$ cat config.mk
export PLATFORM = asap7
export DESIGN_NAME = fifo_read_arbiter
export DESIGN_NICKNAME = d
export VERILOG_FILES = /design/src/rtl/fifo_read_arbiter.sv
export SDC_FILE = /design/constraint.sdc
export NUM_CORES = 1
export LEC_CHECK = 0
export ABC_AREA = 1
export BUFFER_PORTS_ARGS = -buffer_cell BUFx2_ASAP7_75t_R
export CORE_ASPECT_RATIO = 2
export CORE_MARGIN = 1
export CORE_UTILIZATION = 35
export CORNER = WC
export CTS_CLUSTER_SIZE = 10
export DETAILED_ROUTE_END_ITERATION = 10
export GPL_TIMING_DRIVEN = 0
export REMOVE_ABC_BUFFERS = 1
export SLEW_MARGIN = 5
export SYNTH_ARGS = -nofsm -noshare
export SYNTH_HDL_FRONTEND = slang
export SYNTH_SLANG_ARGS = --single-unit
$ cat constraint.sdc
# times in ps, capacitances in fF
create_clock -name r_clk -period 850 [get_ports r_clk]
set_clock_uncertainty 10 [all_clocks]
set_input_delay 85 -clock r_clk [delete_from_list [all_inputs] [get_ports r_clk]]
set_output_delay 85 -clock r_clk [all_outputs]
set_load 1 [all_outputs]
$ cat src/rtl/fifo_read_arbiter.sv
// Round-robin read-port arbiter and burst sequencer for the async FIFO read domain.
// One consumer owns the port for a committed burst of req_len+1 words; read data is tagged to the owner.
module fifo_read_arbiter #(
   parameter int NREQ   = 4,
   parameter int BLEN_W = 4,
   parameter int DWIDTH = 8
) (
   input  logic                     r_clk,
   input  logic                     r_rst,
   input  logic [NREQ-1:0]          req,
   input  logic [NREQ*BLEN_W-1:0]   req_len,
   output logic [NREQ-1:0]          grant,
   output logic [NREQ-1:0]          done,
   input  logic                     fifo_empty,
   output logic                     fifo_r_en,
   input  logic [DWIDTH-1:0]        fifo_rdata,
   output logic [DWIDTH-1:0]        rdata,
   output logic [NREQ-1:0]          rdata_valid
);

   localparam int IDX_W = (NREQ > 1) ? $clog2(NREQ) : 1;

   typedef enum logic [1:0] {IDLE, BURST, LAST} state_t;

   state_t             state, state_nxt;
   logic [IDX_W-1:0]   last, owner, winner;
   logic               found;
   logic [BLEN_W-1:0]  remaining, win_len;

   function automatic logic [IDX_W-1:0] wrap_idx(input int v);
      return IDX_W'(v % NREQ);
   endfunction

   // Search starts just after the previous owner, so it ends up with lowest priority.
   always_comb begin
      found  = 1'b0;
      winner = '0;
      for (int k = 1; k <= NREQ; k++) begin
         if (!found && req[wrap_idx(int'(last) + k)]) begin
            found  = 1'b1;
            winner = wrap_idx(int'(last) + k);
         end
      end
   end

   always_comb begin
      win_len = '0;
      for (int i = 0; i < NREQ; i++) begin
         if (winner == IDX_W'(i)) win_len = req_len[i*BLEN_W +: BLEN_W];
      end
   end

   always_comb begin
      // NOTE: every output of this block gets a default first, so no path can infer a latch.
      state_nxt = state;
      fifo_r_en = 1'b0;
      done      = '0;
      case (state)
         IDLE: if (found) state_nxt = BURST;
         BURST: begin
            fifo_r_en = !fifo_empty && !r_rst;
            if (!fifo_empty && remaining == '0) state_nxt = LAST;
         end
         LAST: begin
            done      = grant;
            state_nxt = IDLE;
         end
         default: state_nxt = IDLE;
      endcase
   end

   // NOTE: all state is updated with non-blocking assignments so every register sees pre-edge values.
   always_ff @(posedge r_clk or posedge r_rst) begin
      if (r_rst) begin
         state       <= IDLE;
         grant       <= '0;
         last        <= IDX_W'(NREQ - 1);
         owner       <= '0;
         remaining   <= '0;
         rdata       <= '0;
         rdata_valid <= '0;
      end else begin
         state <= state_nxt;
         case (state)
            IDLE: if (found) begin
               grant     <= NREQ'(1) << winner;
               owner     <= winner;
               remaining <= win_len;
            end
            BURST: if (fifo_r_en && remaining != '0) remaining <= remaining - 1'b1;
            LAST: begin
               grant <= '0;
               last  <= owner;
            end
            default: ;
         endcase
         // Word read this cycle is captured on the closing edge and tagged to the owner.
         if (fifo_r_en) rdata <= fifo_rdata;
         rdata_valid <= fifo_r_en ? grant : '0;
      end
   end

endmodule

==> flow_metrics.tcl, run 1 <==
set metrics [dict create \
    crit_fanout 9 \
    r2r-end "remaining[3]$_DFFE_PP0P_" \
    start_kind "flop" \
    rsz0062_at_grt "false" \
    vias 1994 \
    cts_buffers 3 \
    dr.pass1.iters 2 \
    peakVddDrop_mv 1.20 \
    clockBufferDepth 2 \
    report.final.slew_viol_count 0 \
    first_iter_violations 29 \
    die_area_sq_um 125 \
    power_w 0.000225 \
    cap_violations 0 \
    drcViolationCount 0 \
    die_h_microns 14.9 \
    synthAdderAreaFrac_pct 0 \
    setup_viol 0 \
    r2r_start "last[0]$_DFFE_PP1P_" \
    die_x_microns 8.43 \
    numClockSinks 26 \
    drive_gt1_share_pct 28.9 \
    post-route-util_pct 44.8 \
    routed_wirelength_microns 556 \
    worst_ep_required_time_ps 894 \
    grt_start_max_net_pins 23 \
    syn-instance-count 228 \
    cts.htree.levels 1 \
    synth-simple-area-share_pct 36.1 \
    synth_area_sq_um 28.9 \
    grt_overflow 0 \
    core_sq_um 80.9 \
    synthTopCellsByArea "DFFASRHQNx1, NAND2x1, NOR2x1" \
    synth_compound_area_share_pct 17.4 \
    layout_common_cells "BUFx2, INVx1, NAND2x1" \
    cts_setup_buffers 0 \
    worstHoldEndpoint "rdata[0]$_DFFE_PP0P_" \
    leakage_nw 313 \
    endpoint_kind "flop" \
    synth_comb_area_leader "simple AND/OR/NAND/NOR gates" \
    finalSetupTns_ps 0 \
    slew_headroom_pct 16.1 \
    hold_depth 2 \
    synth-seq-cells 26 \
    mostFrequentLayoutCell "BUFx2" \
    grt.total_usage_pct 5.93 \
    portBuffers 51 \
    gp_congestion 0.483 \
    syn_to_final_growth_pct 25.4 \
    clkTransAtPathRegs_ps 47 \
    grt_pass1_wl_microns 946 \
    path_class "flop to flop" \
    synth_xor_xnor_area_share_pct 1.66 \
    hold_slack_ps 16.0 \
    seq_area_frac_synth_pct 34.1 \
    cts_tree "built" \
    place_hpwl_microns 465 \
    diodes 0 \
    ctsRootBufferMaster "BUFx4" \
    worstHoldStart "fifo_rdata[0]" \
    synth_top_area_share_pct 34.1 \
    yosys.area.top_type "DFFASRHQNx1" \
    holdCritPathClass "input port to flop" \
    initial_core_util_pct 35.8 \
    reg2reg_depth 14 \
    max_freq_mhz 1480 \
    synth.avg_cell_area_sq_um 0.127 \
    critPathArrivalTime_ps 718 \
    rows 47 \
    stdcell_count 395 \
    num-nets-final 333 \
    synth_cell_types 26 \
    ioPinCount 52 \
    ys_warn_count 1 \
    status "finished, final reports clean" \
    clock_latency_ps 77 \
    power-per-cell-area_nw_per_um2 6210 \
    hold_viol_final 0 \
    dp.cells 388 \
    wl_per_cell_microns 1.41 \
    viasPerCell 5.05 \
    period_needed_ps 674 \
    min_period_over_period_pct 79.3 \
    tightestPinTransition_ps 269 \
    ff2ff_setup_slack_ps 176 \
    final.fill_count 486 \
    grt_pass1_vias 2093 \
    postRouteAntennaNets 0 \
]
[metrics by stage]
| stage | cell area, sq um | setup slack [ps] |
|---|---|---|
| global placement | 35.3 | 113 |
| CTS | 35.9 | 120 |
| finish | 36.2 | 176 |
| detailed placement | 35.5 | 121 |
| floorplan | 28.8 | 197 |
| global route | 36.2 | 151 |
[cell type report]
class / count / area, sq um / share of cell area [%]
Clock inverter: 1 / 0.0729 / 0.201
Inverter: 40 / 1.87 / 5.15
Tap cell: 94 / 2.74 / 7.56
Clock buffer: 3 / 0.306 / 0.845
Timing Repair Buffer: 55 / 4.32 / 11.9
Multi-Input combinational cell: 150 / 16.0 / 44.0
Sequential cell: 26 / 9.86 / 27.2
Tie cell: 26 / 1.14 / 3.14
[worst max-delay path, stage by stage (launching register included)]
cell,delay [ps]
DFFASRHQNx1,143
BUFx4f,61
BUFx6f,35
XNOR2x2,56
INVx2,28
NAND2x2,30
NAND2x1,27
INVx2,26
AOI21x1,19
OAI21x1,84
NAND2x2,36
INVx1,21
AO21x1,32
OAI21x1,16
NAND2x1,19
[how the worst max path moves through the flow]
stage	startpoint	endpoint	slack, ps	depth (start not counted)
after CTS	last[0]$_DFFE_PP1P_	remaining[3]$_DFFE_PP0P_	120	13
after detailed placement	last[0]$_DFFE_PP1P_	remaining[3]$_DFFE_PP0P_	121	13
final	last[0]$_DFFE_PP1P_	remaining[3]$_DFFE_PP0P_	176	14
after floorplan	last[0]$_DFFE_PP1P_	remaining[3]$_DFFE_PP0P_	197	13
after global routing	last[0]$_DFFE_PP1P_	remaining[3]$_DFFE_PP0P_	151	14
after global placement	r_rst	remaining[1]$_DFFE_PP0P_	113	8
[where the power goes]
group	leakage [nW]	internal (W)	switching, W	total [W]
Clock	6.01	0.00000542	0.00000902	0.0000145
Combinational	250	0.0000600	0.0000993	0.000159
Sequential	57.5	0.0000415	0.00000953	0.0000510
[Yosys cell counts, drive strengths merged]
cell type	instances
NAND2	38
AO32	4
TIEHI	1
INV	40
XOR2	2
OAI21	18
AND2	7
AOI21	6
OA21	3
XNOR2	1
BUF	11
NAND3	12
NOR3	4
DFFASRHQN	26
OR2	1
NOR2	33
AO21	15
OAI22	1
OR3	1
AND3	4
[metal layers]
layer / global-route usage (%) / part of all wire [%] / vias up / routed length, microns
M6: 0 / 0 / 0 / 0
M5: 2.53 / 6.5 / 0 / 36
M7: 0 / 0 / - / 0
M1: - / - / 828 / -
M3: 14.5 / 59 / 78 / 329
M4: 1.09 / 4.3 / 45 / 24
M2: 9.99 / 30 / 1043 / 165
[kinds of logic (layout without fill, tap and decap cells)]
kind of cell           Yosys count  in the layout
AO/OA/AOI/OAI                   47             47
other                            1             26
AND/OR/NAND/NOR                100            100
buffers and inverters           51             99
XOR/XNOR                         3              3
flip-flops                      26             26
[state kept, by name, summed over array words and instances, names as in the netlist]
name         count
state            2
rdata_valid      4
remaining        4
last             2
grant            4
rdata            8
owner            2
[what timing repair did]
| action | 4_1_cts | 5_1_grt |
|---|---|---|
| hold buffers | 0 | 1 |
| endpoints found under the hold margin | 0 | 8 |
| resized for setup | 0 | 0 |
Power figures use the tool's default switching activity.
==> run 2, diff against run 1 <==
Clock period 850 ps to 620 ps, I/O delays scaled along.
==> flow_metrics.tcl, run 2 (same netlist as run 1, synthesis figures left out) <==
set metrics [dict create \
    r2r_start "last[0]$_DFFE_PP1P_" \
    fin_area_sq_um 37.2 \
    grt.total_usage_pct 6.01 \
    dp.cells 388 \
    layout_common_cells "BUFx2, INVx1, NAND2x1" \
    power-per-cell-area_nw_per_um2 8520 \
    drive_gt1_share_pct 32.5 \
    die_h_microns 14.9 \
    wl_per_cell_microns 1.38 \
    report.final.slew_viol_count 0 \
    grt_start_max_net_pins 23 \
    hold_depth 3 \
    critPathArrivalTime_ps 637 \
    first_iter_violations 40 \
    hold_viol_final 0 \
    cap_violations 0 \
    multiInputGateArea_sq_um 16.0 \
    leakage_nw 328 \
    ioPinCount 52 \
    rows 47 \
    worstHoldStart "fifo_empty" \
    numClockSinks 26 \
    worstHoldEndpoint "state[1]$_DFFE_PP0P_" \
    status "finished, final reports clean" \
    reg2reg_depth 13 \
    cpLargestDelayFamily "compound AO/OA/AOI/OAI gates" \
    largest_reg_flops 8 \
    cpPeakStageDelay_ps 100 \
    die_area_sq_um 125 \
    grt_pass1_wl_microns 959 \
    setup_viol 0 \
    cts.htree.levels 1 \
    min_period_over_period_pct 95.6 \
    gp_congestion 0.483 \
    dpl_cell_area_sq_um 35.5 \
    vias 2060 \
    start_kind "flop" \
    cp_num_buf_inv 4 \
    portBuffers 51 \
    rsz0062_at_grt "false" \
    clockBufferDepth 2 \
    die_x_microns 8.43 \
    peakVddDrop_mv 1.64 \
    routed_wirelength_microns 563 \
    max_freq_mhz 1690 \
    register_area_sq_um 9.86 \
    slew_headroom_pct 41.2 \
    final.fill_count 484 \
    clkTransAtPathRegs_ps 41 \
    endpoint_kind "flop" \
    crit_fanout 12 \
    holdCritPathClass "input port to flop" \
    path_class "flop to flop" \
    diodes 0 \
    stdcell_count 408 \
    ff2ff_setup_slack_ps 27 \
    ctsRootBufferMaster "BUFx4" \
    period_needed_ps 593 \
    cpMaxStageDelayCell "DFFASRHQNx1" \
    num-nets-final 346 \
    r2r-end "remaining[3]$_DFFE_PP0P_" \
    grt_pass1_vias 2158 \
    mostFrequentLayoutCell "BUFx2" \
    place_hpwl_microns 465 \
    postRouteAntennaNets 0 \
    grt_overflow 0 \
    tightestPinTransition_ps 188 \
    clock_latency_ps 77 \
    cts_buffers 3 \
    viasPerCell 5.05 \
    drcViolationCount 0 \
    core_sq_um 80.9 \
    crit_chain "BUFx3, XNOR2x2, INVx2, NAND2x2, NAND2x1, INVx2, AOI21x1, OAI21x1, NAND2x2, INVx1, AO21x1, OAI21x1, NAND2x1" \
    worst_ep_required_time_ps 664 \
    cts_tree "built" \
    top_register "rdata" \
    syn_to_final_growth_pct 28.7 \
    initial_core_util_pct 35.8 \
    dr.pass1.iters 3 \
]
[run 2: per-layer routing]
| layer | global-route usage, % | routed length (microns) | up-vias |
|---|---|---|---|
| M7 | 0 | 0 | - |
| M6 | 0 | 0 | 0 |
| M5 | 2.56 | 35 | 0 |
| M4 | 0.990 | 25 | 43 |
| M3 | 14.7 | 334 | 86 |
| M2 | 10.2 | 168 | 1077 |
| M1 | - | - | 854 |
[run 2: worst max path at each step]
stage                        startpoint                       end  slack (ps)  cells after the start
finish              last[0]$_DFFE_PP1P_  remaining[3]$_DFFE_PP0P_          27                     13
global route        last[0]$_DFFE_PP1P_  remaining[3]$_DFFE_PP0P_           2                     13
floorplan           last[0]$_DFFE_PP1P_  remaining[3]$_DFFE_PP0P_         -33                     13
global placement    last[0]$_DFFE_PP1P_  remaining[3]$_DFFE_PP0P_        -107                     13
detailed placement  last[0]$_DFFE_PP1P_  remaining[3]$_DFFE_PP0P_        -109                     13
CTS                 last[0]$_DFFE_PP1P_  remaining[3]$_DFFE_PP0P_          21                     13
[run 2: metrics by stage]
stage	setup WS (ps)	utilization (%)	TNS [ps]	hold slack [ps]	total power (W)
2_1_floorplan	-32.7	-	-106	62.6	0.000254
3_3_place_gp	-107	43.6	-585	88.1	0.000287
3_5_place_dp	-109	43.9	-612	73.3	0.000290
4_1_cts	20.7	45.6	0	1.16	0.000313
5_1_grt	2.10	46.0	0	1.60	0.000333
6_report	27.2	46.0	0	1.33	0.000317
[run 2: area by class of cell]
cell class	count	share of cell area [%]
multi-input combinational	150	42.9
timing repair buffer	68	14.1
tie	26	3.06
sequential	26	26.5
clock buffer	3	0.823
clock inverter	1	0.196
tap	94	7.36
inverter	40	5.05
[run 2: report_power, final]
part / internal [W] / leakage, nW / switching, W
clock network: 0.00000743 / 6.01 / 0.0000122
registers: 0.0000568 / 57.5 / 0.0000115
logic: 0.0000884 / 264 / 0.000140
[run 2: worst min-delay path: cells and delay by family]
kind,cells,cell delay (ps)
AND/OR/NAND/NOR,1,24
buffers and inverters,2,32
[run 2: repair_timing]
item	in CTS	in global routing
hold buffers	9	1
setup endpoints to repair	10	2
gates cloned	0	0
pin swaps	0	1
setup buffers	4	2
gates resized for setup	0	2
endpoints found under the hold margin	16	1
